This run uses the IHP SG13G2 PDK with a modified .lib file. The gates' delay, capacitance and power values were changed, so the results differ from those of the original IHP SG13G2. The other PDK files (.lef, .gds, wire RC) are unchanged.

==> src/rtl/flex_pts_buf_tx_if.sv <==
// ============================================================
// flex_pts_buf_tx_if : word load / serial output bundle
// Rev 1.0
// ============================================================
`default_nettype none

interface flex_pts_buf_tx_if #(
   parameter int NUM_BITS = 8,
   parameter int DEPTH    = 4
);
   localparam int c_CW = $clog2(DEPTH + 1);

   logic [NUM_BITS-1:0] load_data;
   logic                load_valid;
   logic                load_ready;
   logic                stall;
   logic                serial_out;
   logic                serial_valid;
   logic                bit_strobe;
   logic                busy;
   logic [c_CW-1:0]     fifo_count;

   modport master (
      output load_data, load_valid, stall,
      input  load_ready, serial_out, serial_valid, bit_strobe, busy, fifo_count
   );

   modport slave (
      input  load_data, load_valid, stall,
      output load_ready, serial_out, serial_valid, bit_strobe, busy, fifo_count
   );
endinterface

`default_nettype wire

==> src/rtl/flex_pts_buf_tx.sv <==
// ============================================================
// flex_pts_buf_tx : FIFO-buffered parallel-to-serial transmitter
// Rev 1.0
// ============================================================
`default_nettype none

module flex_pts_buf_tx #(
   parameter int NUM_BITS   = 8,
   parameter int SHIFT_MSB  = 0,
   parameter int DEPTH      = 4,
   parameter int BIT_PERIOD = 8
) (
   input  wire logic           clk,
   input  wire logic           rst,
   flex_pts_buf_tx_if.slave    bus
);

   localparam int c_CW = $clog2(DEPTH + 1);
   localparam int c_PW = $clog2(DEPTH);
   localparam int c_TW = (BIT_PERIOD > 1) ? $clog2(BIT_PERIOD) : 1;
   localparam int c_IW = $clog2(NUM_BITS);
   localparam logic [c_TW-1:0] c_T_LAST = c_TW'(BIT_PERIOD - 1);
   localparam logic [c_IW-1:0] c_I_LAST = c_IW'(NUM_BITS - 1);
   localparam logic [c_CW-1:0] c_DEPTH  = c_CW'(DEPTH);

   typedef enum logic [0:0] {
      ST_IDLE  = 1'b0,
      ST_SHIFT = 1'b1
   } state_t;

   // ---------------- FIFO ----------------
   logic [NUM_BITS-1:0] r_mem [DEPTH];
   logic [c_PW-1:0]     r_wr_ptr;
   logic [c_PW-1:0]     r_rd_ptr;
   logic [c_CW-1:0]     r_count;
   logic                w_load_ready;
   logic                w_push;
   logic                w_pop;
   logic                w_fifo_nempty;
   logic [NUM_BITS-1:0] w_head;

   // Readiness looks at the registered count only, so a same-cycle pop never frees a slot.
   assign w_load_ready  = (r_count < c_DEPTH) && !rst;
   assign w_push        = bus.load_valid && w_load_ready;
   assign w_fifo_nempty = (r_count != '0);
   assign w_head        = r_mem[r_rd_ptr];

   always_ff @(posedge clk) begin
      if (w_push) begin
         r_mem[r_wr_ptr] <= bus.load_data;
      end
   end

   always_ff @(posedge clk) begin
      if (rst) begin
         r_wr_ptr <= '0;
         r_rd_ptr <= '0;
         r_count  <= '0;
      end else begin
         if (w_push) begin
            r_wr_ptr <= r_wr_ptr + c_PW'(1);
         end
         if (w_pop) begin
            r_rd_ptr <= r_rd_ptr + c_PW'(1);
         end
         case ({w_push, w_pop})
            2'b10:   r_count <= r_count + c_CW'(1);
            2'b01:   r_count <= r_count - c_CW'(1);
            default: r_count <= r_count;
         endcase
      end
   end

   // ---------------- Shifter ----------------
   state_t              r_state;
   state_t              w_state_nxt;
   logic [NUM_BITS-1:0] r_shreg;
   logic [NUM_BITS-1:0] w_shreg_nxt;
   logic [NUM_BITS-1:0] w_shifted;
   logic [c_TW-1:0]     r_timer;
   logic [c_TW-1:0]     w_timer_nxt;
   logic [c_IW-1:0]     r_idx;
   logic [c_IW-1:0]     w_idx_nxt;
   logic                w_strobe_nxt;
   logic                w_out_nxt;
   logic                r_serial_out;
   logic                r_serial_valid;
   logic                r_bit_strobe;

   generate
      if (SHIFT_MSB != 0) begin : g_msb_first
         assign w_shifted = {r_shreg[NUM_BITS-2:0], 1'b0};
         assign w_out_nxt = w_shreg_nxt[NUM_BITS-1];
      end else begin : g_lsb_first
         assign w_shifted = {1'b0, r_shreg[NUM_BITS-1:1]};
         assign w_out_nxt = w_shreg_nxt[0];
      end
   endgenerate

   always_ff @(posedge clk) begin
      if (rst) begin
         r_state <= ST_IDLE;
         r_shreg <= '0;
         r_timer <= '0;
         r_idx   <= '0;
      end else begin
         r_state <= w_state_nxt;
         r_shreg <= w_shreg_nxt;
         r_timer <= w_timer_nxt;
         r_idx   <= w_idx_nxt;
      end
   end

   always_comb begin
      w_state_nxt  = r_state;
      w_shreg_nxt  = r_shreg;
      w_timer_nxt  = r_timer;
      w_idx_nxt    = r_idx;
      w_pop        = 1'b0;
      w_strobe_nxt = 1'b0;
      case (r_state)
         ST_IDLE: begin
            if (w_fifo_nempty && !bus.stall) begin
               w_pop        = 1'b1;
               w_shreg_nxt  = w_head;
               w_timer_nxt  = '0;
               w_idx_nxt    = '0;
               w_strobe_nxt = 1'b1;
               w_state_nxt  = ST_SHIFT;
            end
         end
         ST_SHIFT: begin
            if (!bus.stall) begin
               if (r_timer == c_T_LAST) begin
                  w_timer_nxt = '0;
                  if (r_idx != c_I_LAST) begin
                     w_shreg_nxt  = w_shifted;
                     w_idx_nxt    = r_idx + c_IW'(1);
                     w_strobe_nxt = 1'b1;
                  end else if (w_fifo_nempty) begin
                     // Gapless reload: next word's bit 0 follows directly.
                     w_pop        = 1'b1;
                     w_shreg_nxt  = w_head;
                     w_idx_nxt    = '0;
                     w_strobe_nxt = 1'b1;
                  end else begin
                     w_state_nxt = ST_IDLE;
                  end
               end else begin
                  w_timer_nxt = r_timer + c_TW'(1);
               end
            end
         end
         default: w_state_nxt = ST_IDLE;
      endcase
   end

   always_ff @(posedge clk) begin
      if (rst) begin
         r_serial_out   <= 1'b1;
         r_serial_valid <= 1'b0;
         r_bit_strobe   <= 1'b0;
      end else begin
         r_serial_out   <= (w_state_nxt == ST_SHIFT) ? w_out_nxt : 1'b1;
         r_serial_valid <= (w_state_nxt == ST_SHIFT);
         r_bit_strobe   <= w_strobe_nxt;
      end
   end

   assign bus.load_ready   = w_load_ready;
   assign bus.serial_out   = r_serial_out;
   assign bus.serial_valid = r_serial_valid;
   assign bus.bit_strobe   = r_bit_strobe;
   assign bus.busy         = r_serial_valid || w_fifo_nempty;
   assign bus.fifo_count   = r_count;

endmodule

`default_nettype wire
==> src/flat_wrapper.sv <==
// flat-port wrapper written by rule: the top's interface ports become plain ports
module flex_pts_buf_tx_flat 
#(
   parameter int NUM_BITS   = 8,
   parameter int SHIFT_MSB  = 0,
   parameter int DEPTH      = 4,
   parameter int BIT_PERIOD = 8
)
  (clk, rst, bus_load_data, bus_load_valid, bus_stall, bus_load_ready, bus_serial_out, bus_serial_valid, bus_bit_strobe, bus_busy, bus_fifo_count);
  flex_pts_buf_tx_if #(.NUM_BITS(NUM_BITS), .DEPTH(DEPTH)) bus_i ();
  input  wire logic clk;
  input  wire logic rst;
  input wire logic [$bits(bus_i.load_data)-1:0] bus_load_data;
  input wire logic [$bits(bus_i.load_valid)-1:0] bus_load_valid;
  input wire logic [$bits(bus_i.stall)-1:0] bus_stall;
  output wire logic [$bits(bus_i.load_ready)-1:0] bus_load_ready;
  output wire logic [$bits(bus_i.serial_out)-1:0] bus_serial_out;
  output wire logic [$bits(bus_i.serial_valid)-1:0] bus_serial_valid;
  output wire logic [$bits(bus_i.bit_strobe)-1:0] bus_bit_strobe;
  output wire logic [$bits(bus_i.busy)-1:0] bus_busy;
  output wire logic [$bits(bus_i.fifo_count)-1:0] bus_fifo_count;
  assign bus_i.load_data = bus_load_data;
  assign bus_i.load_valid = bus_load_valid;
  assign bus_i.stall = bus_stall;
  assign bus_load_ready = bus_i.load_ready;
  assign bus_serial_out = bus_i.serial_out;
  assign bus_serial_valid = bus_i.serial_valid;
  assign bus_bit_strobe = bus_i.bit_strobe;
  assign bus_busy = bus_i.busy;
  assign bus_fifo_count = bus_i.fifo_count;
  flex_pts_buf_tx #(.NUM_BITS(NUM_BITS), .SHIFT_MSB(SHIFT_MSB), .DEPTH(DEPTH), .BIT_PERIOD(BIT_PERIOD)) u_core (.clk(clk), .rst(rst), .bus(bus_i));
endmodule
==> config.mk <==
export PLATFORM = ihp-sg13g2
export DESIGN_NAME = flex_pts_buf_tx_flat
export DESIGN_NICKNAME = d
export VERILOG_FILES = /design/src/rtl/flex_pts_buf_tx_if.sv /design/src/rtl/flex_pts_buf_tx.sv /design/src/flat_wrapper.sv
export SDC_FILE = /design/constraint.sdc
export NUM_CORES = 1
export LEC_CHECK = 0
export ABC_AREA = 0
export BUFFER_PORTS_ARGS = -buffer_cell sg13g2_buf_2
export CORE_ASPECT_RATIO = 0.8
export CORE_MARGIN = 35
export CORE_UTILIZATION = 59
export DETAILED_ROUTE_END_ITERATION = 8
export LIB_FILES = /design/modified/sg13g2_stdcell_typ_1p20V_25C.lib
export PLACE_DENSITY = 0.81
export SLEW_MARGIN = 0
export SYNTH_ARGS = -nofsm -noshare
export SYNTH_HDL_FRONTEND = slang
export SYNTH_SLANG_ARGS = --single-unit
==> constraint.sdc <==
create_clock -name clk -period 1.6 [get_ports clk]
set_input_delay 0.08 -clock clk [delete_from_list [all_inputs] [get_ports clk]]
set_output_delay 0.08 -clock clk [all_outputs]
set_load 0.01 [all_outputs]
==> ihp-sg13g2_excerpts/config.mk <==
# Some lines of ihp-sg13g2/config.mk
# The design's config.mk overrides what is set with ?=.
export DONT_USE_CELLS += \
sg13g2_lgcp_1 \
sg13g2_sighold \
sg13g2_slgcp_1 \
sg13g2_dfrbp_2
export IO_PLACER_V ?= Metal2
export IO_PLACER_H ?= Metal3
export CORE_MARGIN ?= 17.5
export PLACE_DENSITY ?= 0.65
export MIN_ROUTING_LAYER    ?= Metal2
export MAX_ROUTING_LAYER    ?= Metal5
==> ihp-sg13g2_excerpts/tech.lef <==
# Some lines of ihp-sg13g2/lef/sg13g2_tech.lef
LAYER Metal2
  TYPE ROUTING ;
  DIRECTION VERTICAL ;
  PITCH 0.48 ;
  WIDTH 0.20 ;
END Metal2
LAYER Metal3
  TYPE ROUTING ;
  DIRECTION HORIZONTAL ;
  PITCH 0.42 ;
  WIDTH 0.20 ;
END Metal3
LAYER Metal4
  TYPE ROUTING ;
  DIRECTION VERTICAL ;
  PITCH 0.48 ;
  WIDTH 0.20 ;
END Metal4
LAYER Metal5
  TYPE ROUTING ;
  DIRECTION HORIZONTAL ;
  PITCH 0.42 ;
  WIDTH 0.20 ;
END Metal5
# Some lines of ihp-sg13g2/lef/sg13g2_stdcell.lef
SITE CoreSite
  CLASS CORE ;
  SIZE 0.48 BY 3.78 ;
END CoreSite
==> ihp-sg13g2_excerpts/setRC.tcl <==
# Some lines of ihp-sg13g2/setRC.tcl
# Resistance in kohm and capacitance in pF, per um of wire. Final timing uses extracted values instead.
set_layer_rc -layer Metal2 -resistance 2.53519E-03 -capacitance 1.69121E-04
set_layer_rc -layer Metal3 -resistance 1.54329E-03 -capacitance 1.82832E-04
set_layer_rc -layer Metal4 -resistance 6.31424E-04 -capacitance 1.66454E-04
set_layer_rc -layer Metal5 -resistance 6.84051E-04 -capacitance 8.57431E-05
set_wire_rc -signal -resistance 2.07259E-03 -capacitance 1.73072E-04
set_wire_rc -clock -resistance 2.48603E-03 -capacitance 1.44812E-04
==> ihp-sg13g2_excerpts/modified/cells.lib <==
/* modified .lib: these are not the original PDK's values */
/* Excerpt of the modified library that the flow read. It holds, for a selection of cell families,
   the type with the most instances after synthesis of the first run. It also covers part of the
   worst setup path after layout of the first run. Delay tables are given for some arcs of that
   path, cut to the rows and columns near its slews and loads. Of an arc's conditions, only those
   that set its delay on the path are kept. Further tables are examples, with their first few index
   points only. Other cells, attributes and tables are omitted. */
/* /design/modified/sg13g2_stdcell_typ_1p20V_25C.lib (modified) */
library (sg13g2_stdcell_typ_1p20V_25C) {
  delay_model : table_lookup;
  capacitive_load_unit (1,pf);
  leakage_power_unit : "1pW";
  time_unit : "1ns";
  voltage_unit : "1V";
  nom_voltage : 1.2;
  power_lut_template (POWER_7x7ds1) {
    variable_1 : input_transition_time;
    variable_2 : total_output_net_capacitance;
  }
  lu_table_template (TIMING_DELAY_7x7ds1) {
    variable_1 : input_net_transition;
    variable_2 : total_output_net_capacitance;
  }
  power_lut_template (passive_POWER_7x1ds1) {
    variable_1 : input_transition_time;
  }
  cell (sg13g2_a221oi_1) {
    area : 14.5152;
    pin (Y) {
      direction : "output";
      function : "!((A1*A2)+(B1*B2)+C1)";
      timing () {
        related_pin : "A2";
        timing_sense : negative_unate;
        timing_type : combinational;
        when : "(A1 * B1 * !B2 * !C1)";
        cell_rise (TIMING_DELAY_7x7ds1) {
          index_1 ("0.0186, 0.0966, 0.174");
          index_2 ("0.001, 0.0234");
          values ( \
            "0.150649, 0.404214", \
            "0.189088, 0.44425", \
            "0.215201, 0.473992" \
          );
        }
      }
    }
    pin (A1) {
      direction : "input";
      capacitance : 0.00278856;
      rise_capacitance : 0.00276477;
      fall_capacitance : 0.00281234;
    }
    pin (A2) {
      direction : "input";
      capacitance : 0.00282232;
      rise_capacitance : 0.00286771;
      fall_capacitance : 0.00277694;
    }
    pin (B1) {
      direction : "input";
      capacitance : 0.00274906;
      rise_capacitance : 0.00274124;
      fall_capacitance : 0.00275688;
    }
    pin (B2) {
      direction : "input";
      capacitance : 0.00283935;
      rise_capacitance : 0.00290013;
      fall_capacitance : 0.00277858;
    }
    pin (C1) {
      direction : "input";
      capacitance : 0.00268455;
      rise_capacitance : 0.00275737;
      fall_capacitance : 0.00261172;
    }
  }
  cell (sg13g2_a22oi_1) {
    area : 10.8486;
    cell_leakage_power : 168.027;
    pin (Y) {
      direction : "output";
      function : "!((A1*A2)+(B1*B2))";
    }
    pin (A1) {
      direction : "input";
      capacitance : 0.00291739;
      rise_capacitance : 0.00289574;
      fall_capacitance : 0.00293905;
    }
    pin (A2) {
      direction : "input";
      capacitance : 0.00290995;
      rise_capacitance : 0.00295824;
      fall_capacitance : 0.00286167;
    }
    pin (B1) {
      direction : "input";
      capacitance : 0.0028556;
      rise_capacitance : 0.00298455;
      fall_capacitance : 0.00272666;
    }
    pin (B2) {
      direction : "input";
      capacitance : 0.00283447;
      rise_capacitance : 0.00289406;
      fall_capacitance : 0.00277488;
    }
  }
  cell (sg13g2_and3_1) {
    area : 12.7008;
    cell_leakage_power : 148.129;
    pin (X) {
      direction : "output";
      function : "(A*B*C)";
      timing () {
        related_pin : "A";
        timing_sense : positive_unate;
        timing_type : combinational;
        cell_fall (TIMING_DELAY_7x7ds1) {
          index_1 ("0.174, 0.3294");
          index_2 ("0.001, 0.0234, 0.039");
          values ( \
            "0.185337, 0.280398, 0.336064", \
            "0.233971, 0.336025, 0.391843" \
          );
        }
      }
    }
    pin (A) {
      direction : "input";
      capacitance : 0.00240893;
      rise_capacitance : 0.00240217;
      fall_capacitance : 0.00241569;
    }
    pin (B) {
      direction : "input";
      capacitance : 0.00238869;
      rise_capacitance : 0.0024287;
      fall_capacitance : 0.00234868;
    }
    pin (C) {
      direction : "input";
      capacitance : 0.00239636;
      rise_capacitance : 0.00244778;
      fall_capacitance : 0.00234493;
    }
  }
  cell (sg13g2_buf_2) {
    area : 9.072;
    cell_leakage_power : 188.807;
    pin (X) {
      direction : "output";
      function : "A";
      timing () {
        related_pin : "A";
        timing_sense : positive_unate;
        timing_type : combinational;
        cell_rise (TIMING_DELAY_7x7ds1) {
          index_1 ("0.0186, 0.0966, 0.174");
          index_2 ("0.001, 0.0468");
          values ( \
            "0.0655999, 0.147656", \
            "0.109405, 0.192726", \
            "0.137748, 0.222802" \
          );
        }
      }
    }
    pin (A) {
      direction : "input";
      capacitance : 0.00209541;
      rise_capacitance : 0.0021304;
      fall_capacitance : 0.00206042;
    }
  }
  cell (sg13g2_dfrbpq_1) {
    area : 48.9888;
    cell_leakage_power : 428.833;
    pin (Q) {
      direction : "output";
      function : "IQ";
      timing () {
        related_pin : "CLK";
        timing_sense : non_unate;
        timing_type : rising_edge;
        cell_rise (TIMING_DELAY_7x7ds1) {
          index_1 ("0.0186, 0.0966, 0.174");
          index_2 ("0.001, 0.0234, 0.039");
          values ( \
            "0.212584, 0.301316, 0.360226", \
            "0.263681, 0.353195, 0.412262", \
            "0.298591, 0.38794, 0.446993" \
          );
        }
      }
    }
    pin (CLK) {
      direction : "input";
      capacitance : 0.00182799;
      rise_capacitance : 0.00195977;
      fall_capacitance : 0.00167424;
      internal_power () {
        rise_power (passive_POWER_7x1ds1) {
          index_1 ("0.0186, 0.0966, 0.174");
          values ( \
            "0.0132562, 0.0127926, 0.0128243" \
          );
        }
      }
    }
    pin (D) {
      direction : "input";
      capacitance : 0.000936949;
      rise_capacitance : 0.00093029;
      fall_capacitance : 0.000943615;
    }
    pin (RESET_B) {
      direction : "input";
      capacitance : 0.0033572;
      rise_capacitance : 0.00336375;
      fall_capacitance : 0.00335173;
    }
    ff (IQ,IQN) {
      clear : "RESET_B'";
      clocked_on : "CLK";
      next_state : "D";
    }
  }
  cell (sg13g2_inv_1) {
    area : 5.4432;
    cell_leakage_power : 50.4026;
    pin (Y) {
      direction : "output";
      function : "!(A)";
      timing () {
        related_pin : "A";
        timing_sense : negative_unate;
        timing_type : combinational;
        cell_rise (TIMING_DELAY_7x7ds1) {
          index_1 ("0.0186, 0.0966, 0.174");
          index_2 ("0.001, 0.0234, 0.039");
          values ( \
            "0.0306414, 0.126496, 0.190924", \
            "0.0593518, 0.189795, 0.25679", \
            "0.0736944, 0.239935, 0.314743" \
          );
        }
      }
    }
    pin (A) {
      direction : "input";
      capacitance : 0.00286745;
      rise_capacitance : 0.0029192;
      fall_capacitance : 0.00281571;
    }
  }
  cell (sg13g2_mux2_1) {
    area : 18.144;
    cell_leakage_power : 226.632;
    pin (X) {
      direction : "output";
      function : "(!S*A0)+(S*A1)";
      timing () {
        related_pin : "A0";
        timing_sense : positive_unate;
        timing_type : combinational;
        cell_rise (TIMING_DELAY_7x7ds1) {
          index_1 ("0.0186, 0.0966, 0.174");
          index_2 ("0.001, 0.0234, 0.039");
          values ( \
            "0.134529, 0.254782, 0.330369", \
            "0.195002, 0.315822, 0.391573", \
            "0.236154, 0.358494, 0.434489" \
          );
        }
      }
      internal_power () {
        related_pin : "S";
        rise_power (POWER_7x7ds1) {
          index_1 ("0.0186, 0.0966, 0.174");
          index_2 ("0.001, 0.0234");
          values ( \
            "0.0107106, 0.0111597", \
            "0.0106028, 0.0110291", \
            "0.010566, 0.0109088" \
          );
        }
      }
    }
    pin (A0) {
      direction : "input";
      capacitance : 0.00244688;
      rise_capacitance : 0.00248425;
      fall_capacitance : 0.00240951;
    }
    pin (A1) {
      direction : "input";
      capacitance : 0.00253846;
      rise_capacitance : 0.00257567;
      fall_capacitance : 0.00250124;
    }
    pin (S) {
      direction : "input";
      capacitance : 0.00444427;
      rise_capacitance : 0.004485;
      fall_capacitance : 0.00440355;
    }
  }
  cell (sg13g2_nand2_1) {
    area : 7.2576;
    cell_leakage_power : 102.369;
    pin (Y) {
      direction : "output";
      function : "!(A*B)";
    }
    pin (A) {
      direction : "input";
      capacitance : 0.00236646;
      rise_capacitance : 0.00240066;
      fall_capacitance : 0.00233226;
    }
    pin (B) {
      direction : "input";
      capacitance : 0.00244206;
      rise_capacitance : 0.00253874;
      fall_capacitance : 0.00234536;
    }
  }
  cell (sg13g2_nand4_1) {
    area : 10.8864;
    pin (Y) {
      direction : "output";
      function : "!(A*B*C*D)";
      timing () {
        related_pin : "A";
        timing_sense : negative_unate;
        timing_type : combinational;
        cell_fall (TIMING_DELAY_7x7ds1) {
          index_1 ("0.0186, 0.0966, 0.174");
          index_2 ("0.001, 0.0234");
          values ( \
            "0.0748563, 0.309435", \
            "0.109102, 0.353046", \
            "0.133231, 0.396596" \
          );
        }
      }
    }
    pin (A) {
      direction : "input";
      capacitance : 0.00235424;
      rise_capacitance : 0.00238003;
      fall_capacitance : 0.00232846;
    }
    pin (B) {
      direction : "input";
      capacitance : 0.00246848;
      rise_capacitance : 0.00254772;
      fall_capacitance : 0.00238923;
    }
    pin (C) {
      direction : "input";
      capacitance : 0.00248384;
      rise_capacitance : 0.0025735;
      fall_capacitance : 0.00239417;
    }
    pin (D) {
      direction : "input";
      capacitance : 0.00245946;
      rise_capacitance : 0.00255944;
      fall_capacitance : 0.00235948;
    }
  }
  cell (sg13g2_nor2_1) {
    area : 7.2576;
    cell_leakage_power : 55.5587;
    pin (Y) {
      direction : "output";
      function : "!(A+B)";
      internal_power () {
        related_pin : "B";
        rise_power (POWER_7x7ds1) {
          index_1 ("0.0186, 0.0966, 0.174");
          index_2 ("0.001, 0.0234");
          values ( \
            "0.00319907, 0.00379743", \
            "0.00307961, 0.00343467", \
            "0.00330029, 0.003403" \
          );
        }
      }
    }
    pin (A) {
      direction : "input";
      capacitance : 0.00215888;
      rise_capacitance : 0.00213865;
      fall_capacitance : 0.00217912;
    }
    pin (B) {
      direction : "input";
      capacitance : 0.00207253;
      rise_capacitance : 0.00212487;
      fall_capacitance : 0.00202019;
    }
  }
  cell (sg13g2_nor4_1) {
    area : 10.8864;
    pin (Y) {
      direction : "output";
      function : "!(A+B+C+D)";
      timing () {
        related_pin : "B";
        timing_sense : negative_unate;
        timing_type : combinational;
        cell_fall (TIMING_DELAY_7x7ds1) {
          index_1 ("0.0966, 0.174, 0.3294");
          index_2 ("0.001, 0.0234");
          values ( \
            "0.0704062, 0.146464", \
            "0.0922859, 0.187851", \
            "0.122285, 0.25112" \
          );
        }
      }
    }
    pin (A) {
      direction : "input";
      capacitance : 0.00212059;
      rise_capacitance : 0.0020962;
      fall_capacitance : 0.00214497;
    }
    pin (B) {
      direction : "input";
      capacitance : 0.00213213;
      rise_capacitance : 0.00212565;
      fall_capacitance : 0.00213861;
    }
    pin (C) {
      direction : "input";
      capacitance : 0.00211035;
      rise_capacitance : 0.00212018;
      fall_capacitance : 0.00210052;
    }
    pin (D) {
      direction : "input";
      capacitance : 0.00201114;
      rise_capacitance : 0.00207637;
      fall_capacitance : 0.00194592;
    }
  }
  cell (sg13g2_o21ai_1) {
    area : 9.072;
    cell_leakage_power : 157.034;
    pin (Y) {
      direction : "output";
      function : "!((A1+A2)*B1)";
      timing () {
        related_pin : "A1";
        timing_sense : negative_unate;
        timing_type : combinational;
        cell_rise (TIMING_DELAY_7x7ds1) {
          index_1 ("0.0186, 0.0966, 0.174");
          index_2 ("0.001, 0.0234");
          values ( \
            "0.0755309, 0.252699", \
            "0.107744, 0.289316", \
            "0.128689, 0.320654" \
          );
        }
      }
    }
    pin (A1) {
      direction : "input";
      capacitance : 0.00249495;
      rise_capacitance : 0.00256349;
      fall_capacitance : 0.0024264;
    }
    pin (A2) {
      direction : "input";
      capacitance : 0.00247204;
      rise_capacitance : 0.00261038;
      fall_capacitance : 0.00233371;
    }
    pin (B1) {
      direction : "input";
      capacitance : 0.00237513;
      rise_capacitance : 0.00244172;
      fall_capacitance : 0.00230853;
    }
  }
  cell (sg13g2_or3_1) {
    area : 12.7008;
    cell_leakage_power : 159.719;
    pin (X) {
      direction : "output";
      function : "(A+B+C)";
      timing () {
        related_pin : "A";
        timing_sense : positive_unate;
        timing_type : combinational;
        cell_rise (TIMING_DELAY_7x7ds1) {
          index_1 ("0.0186, 0.0966");
          index_2 ("0.001, 0.0234, 0.039");
          values ( \
            "0.106518, 0.218125, 0.290247", \
            "0.173979, 0.286237, 0.358293" \
          );
        }
      }
    }
    pin (A) {
      direction : "input";
      capacitance : 0.00238669;
      rise_capacitance : 0.00239643;
      fall_capacitance : 0.00237697;
    }
    pin (B) {
      direction : "input";
      capacitance : 0.00232542;
      rise_capacitance : 0.00235923;
      fall_capacitance : 0.00229161;
    }
    pin (C) {
      direction : "input";
      capacitance : 0.00221083;
      rise_capacitance : 0.00229944;
      fall_capacitance : 0.00212224;
    }
  }
  cell (sg13g2_tiehi) {
    area : 7.2576;
    cell_leakage_power : 44.1302;
    pin (L_HI) {
      direction : "output";
      function : "1";
    }
  }
  cell (sg13g2_xnor2_1) {
    area : 14.5152;
    cell_leakage_power : 233.72;
    pin (Y) {
      direction : "output";
      function : "!(A^B)";
      timing () {
        related_pin : "A";
        timing_sense : non_unate;
        timing_type : combinational;
        cell_rise (TIMING_DELAY_7x7ds1) {
          index_1 ("0.0186, 0.0966, 0.174");
          index_2 ("0.001, 0.0234");
          values ( \
            "0.0576599, 0.1976", \
            "0.0868541, 0.231698", \
            "0.10499, 0.261149" \
          );
        }
      }
    }
    pin (A) {
      direction : "input";
      capacitance : 0.00455365;
      rise_capacitance : 0.00458053;
      fall_capacitance : 0.00452677;
    }
    pin (B) {
      direction : "input";
      capacitance : 0.00412153;
      rise_capacitance : 0.00413878;
      fall_capacitance : 0.00410428;
    }
  }
}
The following results are with the modified .lib, not the original.
---- Use of the excerpt's cells after synthesis of the first run ----
cells by type
  cell type         number  area of all instances (um^2)
  dfrbpq_1          58      2841.4
  mux2_1            33      598.8
  nor2_1            18      130.6
  o21ai_1           12      108.9
  nand2_1           12      87.1
  a22oi_1           10      108.5
  inv_1             10      54.4
  buf_2             6       54.4
  xnor2_1           4       58.1
  nand4_1           4       43.5
  and3_1            3       38.1
  nor4_1            3       32.7
  a221oi_1          1       14.5
  or3_1             1       12.7
  tiehi             1       7.3
  other types (17)  57      821.9
  all cells         233     5012.8

---- Worst setup path after layout of the first run, arc by arc ----
With extracted wires. A load is pins plus wire; the timer also models wire resistance, so a delay can differ from the table's value at that load.
start of the path
  path kind ............................... register to register
  clock arrival at the launching flip-flop .. 0.3554 ns
arcs
  cell type  arc       transitions   wire delay to the input (ns)  input slew (ns)  load (pF)  cell delay (ns)  output arrival (ns)
  dfrbpq_1   CLK -> Q  rise -> rise  0.0000                        0.0341           0.0233     0.3112           0.6667
  and3_1     C -> X    rise -> rise  0.0001                        0.1370           0.0115     0.2825           0.9492
  nand4_1    A -> Y    rise -> fall  0.0001                        0.1012           0.0110     0.2204           1.1697
  and3_1     A -> X    fall -> fall  0.0001                        0.2114           0.0053     0.2157           1.3856
  a221oi_1   A2 -> Y   fall -> rise  0.0000                        0.0526           0.0046     0.2084           1.5940
  nor4_1     B -> Y    rise -> fall  0.0000                        0.1646           0.0021     0.0943           1.6883
end of the path
  arrival time ............................ 1.6883 ns
  data required time ...................... 1.7882 ns
  path slack .............................. 0.0999 ns

The following results are with the modified .lib, not the original.
==> results of run 1 <==
-- worst max-delay path, stage by stage, from the launching register on --
cell and delay (ps):
dfrbpq_1 310, and3_1 280, nand4_1 220, and3_1 220
a221oi_1 210, nor4_1 90
-- metrics by stage --
step	power, uW	cells	setup TNS [ps]
after floorplan	3612	290	0
after global placement	3752	314	0
after detailed placement	3781	314	0
after CTS	4754	338	0
after global routing	4901	339	-21.76
final	4733	339	0
-- layout by cell type (no fill, tap or decap), types with 3 or more instances in the layout --
cell type  instances
buf_1             21
nor4_1             3
o21ai_1           12
buf_2             23
nand3_1            8
nor2b_1            9
buf_8             16
and3_1             3
tiehi             58
xnor2_1            4
a21oi_1            9
mux2_1            33
mux4_1             8
nand2_1           12
nor3_1             3
nor2_1            18
dfrbpq_1          57
inv_1             10
nand4_1            4
a22oi_1           10
-- Yosys cell counts, drive strengths merged --
cell type	count	area share, %
dfrbpq	58	57
mux2	33	12
nor2	19	2.8
buf	13	3.0
nand2	12	1.7
o21ai	12	2.2
a22oi	10	2.2
inv	10	1.1
a21oi	9	1.6
nor2b	9	1.6
mux4	8	6.1
nand3	8	1.4
nand4	4	0.87
nor3	4	0.87
xnor2	4	1.2
and3	3	0.76
nand2b	3	0.54
nor4	3	0.65
and2	2	0.36
and4	2	0.62
xor2	2	0.58
a21o	1	0.25
a221oi	1	0.29
nand3b	1	0.25
or3	1	0.25
tiehi	1	0.14
-- logic make-up (layout without fill, tap and decap cells) --
logic type	Yosys count	in the layout	synth area share (%)
xor gates and xnor gates	6	6	1.737
AOI/OAI and AO/OA	33	33	6.508
and+or+nand+nor	71	71	12.81
buffers and inverters	23	72	4.090
other	1	58	0.1448
muxes	41	41	18.03
DFF	58	58	56.68
-- what timing repair did --
| item | 4_1_cts | 5_1_grt |
|---|---|---|
| hold endpoints to repair | 1 | 0 |
| setup buffers | 0 | 1 |
| gates resized for setup | 0 | 5 |
| hold buffers | 1 | 0 |
| endpoints found under the setup margin | 0 | 17 |
-- sequential cells by signal, summed over array words and instances (netlist names), named ones only --
register,cells
u_core.r_timer,3
u_core.bus.fifo_count,3
u_core.r_wr_ptr,2
u_core.bus.serial_valid,1
u_core.bus.bit_strobe,1
u_core.r_idx,3
u_core.r_shreg,8
u_core.r_rd_ptr,2
u_core.bus.serial_out,1
u_core.r_mem,32
-- metal layers --
layer | part of all wire, % | vias up | GRT usage (%)
Metal5 | 0 | - | 0
Metal2 | 55 | 805 | 10.40
Metal4 | 1.9 | 0 | 0
Metal1 | - | 1032 | -
Metal3 | 43 | 35 | 6.451
-- power by group --
| group | switching (uW) | internal [uW] |
|---|---|---|
| registers | 120 | 2940 |
| clock network | 327 | 642 |
| logic | 261 | 447 |
| total | 709 | 4020 |
-- path summary, 6_finish.rpt --
check / endpoint / slack [ps] / cells after the start
worst min register to register: flip-flop / 410 / 2
worst max-delay path: u_core.bus.fifo_count[1] / 100 / 5
worst max register to register: u_core.bus.fifo_count[1] / 100 / 5
worst min-delay path: u_core.r_mem[2][0] / 40 / 2
-- cell type report --
| class | count | area [um2] |
|---|---|---|
| repair buffers | 39 | 333.9 |
| tie cells | 58 | 420.9 |
| multi-input cells | 151 | 1965 |
| fillers | 342 | 2101 |
| inverters | 10 | 54.43 |
| flip-flops and latches | 58 | 2843 |
| clock buffers | 23 | 435.5 |
==> flow_summary.toml, run 1 <==
[floorplan]
n_tap_cell = 0
boundaryPins = 20
dieArea_mm2 = 0.02638
die_x_um = 173.1
dieHeight_um = 152.4
initial_utilization_pct = 61.48
core_mm2 = 0.008154
row_count = 21

[critical_path]
startpoint = "u_core.r_timer[0]"
cp_max_fo = 7
reg2reg_from = "u_core.r_timer[0]"
cp.required_ps = 1790
cp-end-kind = "flip-flop"
crit_type = "flip-flop to flip-flop"
critPathLaunchType = "flip-flop"
crit_arrival_ps = 1690

[sta]
setup_ws_ps = 99.93
setup_viol = 0
holdWs_ps = 37.71
fin_skew_ps = 2.746
drv_fanout = 1
timing.final.crit_period_ps = 1500
tightest_slew_ps = 291.5
slew_violations = 0
fmax_mhz = 666.6
period_share_pct = 93.75
hold_viol = 0
slew_headroom_pct = 88.38

[route]
wirelength_metal2_um = 4300
route.metal3.wl_um = 3368
wl_metal4_um = 147
drcViolationCount = 0
wl_per_cell_um = 23.05
ant_nets = 0
dr.pass1.iters = 4
vias = 1872
first_iter_violations = 83
viasPerCell = 5.522
routed_wl_um = 7815

[final_layout]
final_cell_area_mm2 = 0.006053
drive_above_1_share_pct = 13.27
nNetsFinal = 347
syn_to_final_growth_pct = 20.74
fin_util_pct = 74.23
diodes = 0

[global_route]
grt_overflow = 0
antenna_found_initial = 0
grt_pass1_wl_um = 12410
grt_usage_pct = 4.107
grt_pass1_vias = 1982
grt_max_degree = 17

[job]
cap_violations = 0

[yosys]
ys_ff_latch = 58
yosys_warnings = 1
ys_seq_area_share_pct = 56.68
postSynthAreaPerCell_um2 = 21.52
synth_cell_types = 32
syn_area_mm2 = 0.005013
synthCells = 233

[clock_tree]
clk_path_buf_depth = 2
cts-root-buf = "buf_4"
clock-sinks = 58
clk_pin_slew_worst_paths_ps = 30
htreeDepth = 4
cts_tree = "built"
cts_buffers = 17
clock_latency_ps = 360

[power_and_ir_drop]
vdd_drop_max_mv = 5.042
p_per_area_mw_per_mm2 = 781.9
p_leak_uw = 0.1420

[hold_path]
hp-start = "bus_load_data[0]"
hold_path.class = "input port to flip-flop"

[place]
gp_congestion = 0.4723
dpl-instance-area_mm2 = 0.005581
port_buffers = 19
dp_hpwl_um = 5913
pre_cts_slack_ps = 97.79

[status]
status = "complete, but fails checks"
violations = "max-fanout violations"
Note: power is estimated with default switching activity, not from simulation.
==> run 2: changes to the inputs <==
SETUP_SLACK_MARGIN = 0.1   (was default)
The following results are with the modified .lib, not the original.
==> run 2 against run 1 <==
First-iteration DRC count increased by 9.6%. Register-to-register slack improved by 40 ps. Die area unchanged. Critical path type unchanged. Sequential cell count unchanged. Cell area increased by 3.5%. Largest cell class unchanged. The flow still finishes with violations (max-fanout violations). Power increased by 0.94%. Sequential power about the same. Maximum frequency increased by 2.7%. Clock skew about the same.
==> flow_summary.toml, run 2 (same netlist as run 1, synthesis figures left out) <==
[place]
dp.cells = 314
dpl-instance-area_mm2 = 0.005581
dp_hpwl_um = 5913
pre_cts_slack_ps = 97.79
gp_congestion = 0.4723
port_buffers = 19

[critical_path]
critPathLaunchType = "flip-flop"
startpoint = "u_core.r_timer[0]"
path_cells = "nand3_1 > o21ai_1 > buf_1 > nand3_1 > xor2_1 > nor2_2"
cp.required_ps = 1790
max_stage_delay_ps = 290
reg2reg_from = "u_core.r_timer[0]"
regToRegSetupSlack_ps = 140
crit_arrival_ps = 1650
crit_path_top_delay_cell = "dfrbpq_2"
cp_common_cell = "nand3_1"
cp-end-kind = "flip-flop"
cp_max_fo = 7
crit_type = "flip-flop to flip-flop"

[clock_tree]
cts_tree = "built"
clk_path_buf_depth = 2
htreeDepth = 4
cts_buffers = 17
cts-root-buf = "buf_4"
clk_pin_slew_worst_paths_ps = 30
clock-sinks = 58
clock_latency_ps = 360

[sta]
tightest_slew_ps = 257.0
slew_violations = 0
hold_viol = 0
period_share_pct = 91.33
holdWs_ps = 34.80
setup_viol = 0
setup_ws_ps = 138.7
rsz0062_at_grt = "yes"
timing.final.crit_period_ps = 1461
drv_fanout = 1
fin_tns_setup_ps = 0
slew_headroom_pct = 89.75
fmax_mhz = 684.3
fin_skew_ps = 2.783

[global_route]
grt_max_degree = 17
antenna_found_initial = 0
grt_usage_pct = 4.132
grt_overflow = 0
grt_pass1_wl_um = 12510
grt_pass1_vias = 1994

[floorplan]
boundaryPins = 20
initial_utilization_pct = 61.48
row_count = 21
dieArea_mm2 = 0.02638
die_x_um = 173.1
core_mm2 = 0.008154
n_tap_cell = 0
dieHeight_um = 152.4

[route]
wl_per_cell_um = 22.70
first_iter_violations = 91
drcViolationCount = 0
vias = 1972
routed_wl_um = 8216
viasPerCell = 5.448
ant_nets = 0
dr.pass1.iters = 4

[final_layout]
final_cell_mix = "tiehi, dfrbpq_1, buf_1, mux2_1, buf_2"
reg.largest.list = "u_core.r_mem: 32 flops, u_core.r_shreg: 8 flops"
nNetsFinal = 370
largest_reg_flops = 32
fin_cells = 362
final_cell_area_mm2 = 0.006263
diodes = 0
syn_to_final_growth_pct = 24.94
drive_above_1_share_pct = 16.02
final_common_cell = "tiehi"
top_register = "u_core.r_mem"

[hold_path]
hp-start = "bus_load_data[0]"
hold_path.class = "input port to flip-flop"

[job]
cap_violations = 0

[status]
status = "complete, but fails checks"
violations = "max-fanout violations"

[power_and_ir_drop]
p_leak_uw = 0.1359
p_per_area_mw_per_mm2 = 762.7
vdd_drop_max_mv = 5.533
-- run 2: cell types whose count changed in the layout (fill, tap and decap cells not counted), sizes merged --
cell	before	now
buf	61	84
-- run 2: final timing paths --
kind                        endpoint  depth (start not counted)
setup / recovery  u_core.r_rd_ptr[1]                          6
hold / removal    u_core.r_mem[2][0]                          2
setup reg to reg  u_core.r_rd_ptr[1]                          6
hold reg to reg            flip-flop                          2
-- run 2: per-layer routing --
layer   wire (um)  vias to the layer above  part of all wire (%)  global-route usage [%]
Metal2       4617                      849                    56                   10.50
Metal4        138                        0                   1.7                       0
Metal1          -                     1078                     -                       -
Metal3       3460                       45                    42                   6.464
Metal5          0                        -                     0                       0
-- run 2: metrics by stage --
stage,util (%),total power (uW)
floorplan,-,3612
global placement,68.45,3752
detailed placement,68.45,3781
CTS,74.21,4756
global route,76.81,4943
finish,76.81,4777
-- run 2: worst max-delay path: cells and delay by family (launching register included) --
kind | cells | cell delay [ps]
AND/OR/NAND/NOR | 3 | 450
XOR/XNOR | 1 | 160
buffers and inverters | 1 | 150
flip-flops | 1 | 290
AO/OA/AOI/OAI | 1 | 250
-- run 2: what timing repair did --
| item | 4_1_cts | 5_1_grt |
|---|---|---|
| gates resized for setup | 2 | 17 |
| setup buffers | 2 | 22 |
| hold buffers | 1 | 0 |
| hold endpoints to repair | 1 | 0 |
| setup endpoints to repair | 17 | 49 |
| pin swaps | 3 | 13 |
-- run 2: where the power goes --
part,total [uW],internal [uW],switching (uW)
sequential,3060,2940,122
clock,968,642,327
combinational,748,470,278
-- run 2: cell type report --
class	instances	area [um2]
repair buffers	62	517.1
clock buffers	23	435.5
tie cells	58	420.9
inverters	10	54.43
multi-input cells	151	1985
fillers	322	1891
flip-flops and latches	58	2850
==> run 3: changes to the inputs <==
ABC_AREA = default   (was 0)
CORE_ASPECT_RATIO = default   (was 0.8)
CORE_UTILIZATION = 60   (was 59)
CTS_BUF_LIST = sg13g2_buf_8   (was default)
PLACE_DENSITY = 0.82   (was 0.81)
The following results are with the modified .lib, not the original.
==> run 3 against run 2 <==
The run still ends with max-fanout violations unresolved. Count of clock-buffer cells in the layout is 6 lower. Critical path type unchanged. Highest routed layer unchanged. Routed wire length shrank 1.6%. Die area shrank 1.3%. Largest power group unchanged. Maximum frequency is essentially flat. Hold slack better by 29 ps. Clock power about the same. Register-to-register slack is essentially flat. Largest cell class unchanged.
==> flow_summary.toml, run 3 (same netlist as run 1, synthesis figures left out) <==
[route]
vias = 1997
wl_per_cell_um = 23.09
route.metal3.wl_um = 3338
top_layer = "Metal4"
ant_nets = 0
wl_metal4_um = 290
viasPerCell = 5.706
first_iter_violations = 115
drcViolationCount = 0
dr.pass1.iters = 4
wirelength_metal2_um = 4454
routed_wl_um = 8083

[final_layout]
top_register = "u_core.r_mem"
diodes = 0
reg.largest.list = "u_core.r_mem: 32 flops, u_core.r_shreg: 8 flops"
drive_above_1_share_pct = 14.86
final_cell_mix = "tiehi, dfrbpq_1, mux2_1, buf_2, buf_1"
final_common_cell = "tiehi"
fin_cells = 350
nNetsFinal = 358
syn_to_final_growth_pct = 22.77
largest_reg_flops = 32

[clock_tree]
clk_pin_slew_worst_paths_ps = 30
cts_buffers = 17
cts_tree = "built"
clock_latency_ps = 250
clock-sinks = 58
cts_hold_buf = 0
cts-root-buf = "buf_8"
htreeDepth = 4
clk_path_buf_depth = 2

[critical_path]
r2r_cells = 10
cp.required_ps = 1640
critPathLaunchType = "flip-flop"
crit_arrival_ps = 1500
reg2reg_from = "u_core.bus.fifo_count[2]"
crit_type = "flip-flop to flip-flop"
cp-end-kind = "flip-flop"
rr_endpoint = "u_core.bus.fifo_count[1]"
cp_max_fo = 7
regToRegSetupSlack_ps = 140

[floorplan]
die_x_um = 161.4
core_mm2 = 0.007929
boundaryPins = 20
initial_utilization_pct = 63.23
n_tap_cell = 0
dieHeight_um = 161.4
dieArea_mm2 = 0.02605
row_count = 23

[power_and_ir_drop]
swShare_pct = 15.08
intPower_uw = 4030
pwr-share-seq_pct = 64.5
vdd_drop_max_mv = 6.396
p_sw_uw = 715.6
combPwrFrac_pct = 15.1
p_leak_uw = 0.1294
p_per_area_mw_per_mm2 = 771.2
pwr-share-clk_pct = 20.4

[sta]
drv_fanout = 1
rsz0062_at_grt = "yes"
period_share_pct = 91.31
fin_skew_ps = 4.918
slew_headroom_pct = 90.80
tightest_slew_ps = 230.7
hold_viol = 0
fmax_mhz = 684.5
setup_viol = 0
fin_tns_setup_ps = 0
slew_violations = 0
timing.final.crit_period_ps = 1461

[place]
port_buffers = 19
dp_hpwl_um = 5717
dp.cells = 315
gp_congestion = 0.4744

[job]
cap_violations = 0

[global_route]
grt_usage_pct = 4.160
antenna_found_initial = 0
grt_overflow = 0
grt_max_degree = 17
grt_pass1_vias = 1987
grt_pass1_wl_um = 12050

[hold_path]
hp-start = "rst"
hold_path_depth = 2
hold_path.class = "input port to flip-flop"
whs_endpoint = "u_core.r_wr_ptr[0]"

[status]
violations = "max-fanout violations"
status = "complete, but fails checks"
## run 3: per-stage QoR
stage | worst slack (ps) | instance area, um2 | hold WS [ps] | total power, uW | utilization [%]
finish | 139.1 | 6154 | 63.49 | 4746 | 77.62
global route | 26.78 | 6154 | 45.34 | 4912 | 77.62
CTS | 117.4 | 6027 | 48.56 | 4747 | 76.02
detailed placement | 60.81 | 5592 | 308.6 | 3775 | 70.53
global placement | 42.81 | 5592 | 308.6 | 3749 | 70.53
floorplan | 207.2 | 5427 | 225.7 | 3612 | -
## run 3: area by class of cell
| cell class | count | area, um2 |
|---|---|---|
| clock inverter | 6 | 32.66 |
| clock buffer | 17 | 401.0 |
| timing repair buffer | 50 | 430.0 |
| inverter | 10 | 54.43 |
| fill | 311 | 1774 |
| multi-input combinational | 151 | 1967 |
| tie | 58 | 420.9 |
| sequential | 58 | 2849 |
## run 3: critical path: stages (launching register included)
cell	delay (ps)
dfrbpq_2	280
nand2b_1	160
buf_1	120
buf_1	80
buf_1	80
buf_1	80
buf_1	70
buf_1	70
buf_1	70
and4_1	130
nor4_1	120
## run 3: how the worst max path moves through the flow
stage / depth (start not counted) / to / from
final: 10 / u_core.bus.fifo_count[1] / u_core.bus.fifo_count[2]
after global routing: 10 / u_core.bus.fifo_count[1] / u_core.bus.fifo_count[2]
after CTS: 6 / u_core.r_mem[1][3] / u_core.bus.fifo_count[2]
after detailed placement: 4 / u_core.r_shreg[7] / flip-flop
after global placement: 4 / u_core.r_shreg[7] / flip-flop
after floorplan: 5 / u_core.bus.serial_out / flip-flop
## run 3: metal layers
metal   vias up  GRT usage, %
Metal3       59         6.336
Metal5        -             0
Metal1     1065             -
Metal4        0             0
Metal2      873         10.77
## run 3: power by group through the flow
stage	clock network, uW	logic [uW]	registers (uW)
after floorplan	0	574	3040
after global placement	0	678	3070
after detailed placement	0	692	3080
after CTS	989	697	3060
after global routing	1040	782	3090
final	969	715	3060
## run 3: repair_timing
action / in CTS / in global routing
setup endpoints to repair: 4 / 38
cloned: 0 / 0
resized for setup: 1 / 12
setup buffers: 0 / 12
endpoints found under the hold margin: 0 / 0
pin swaps: 1 / 5
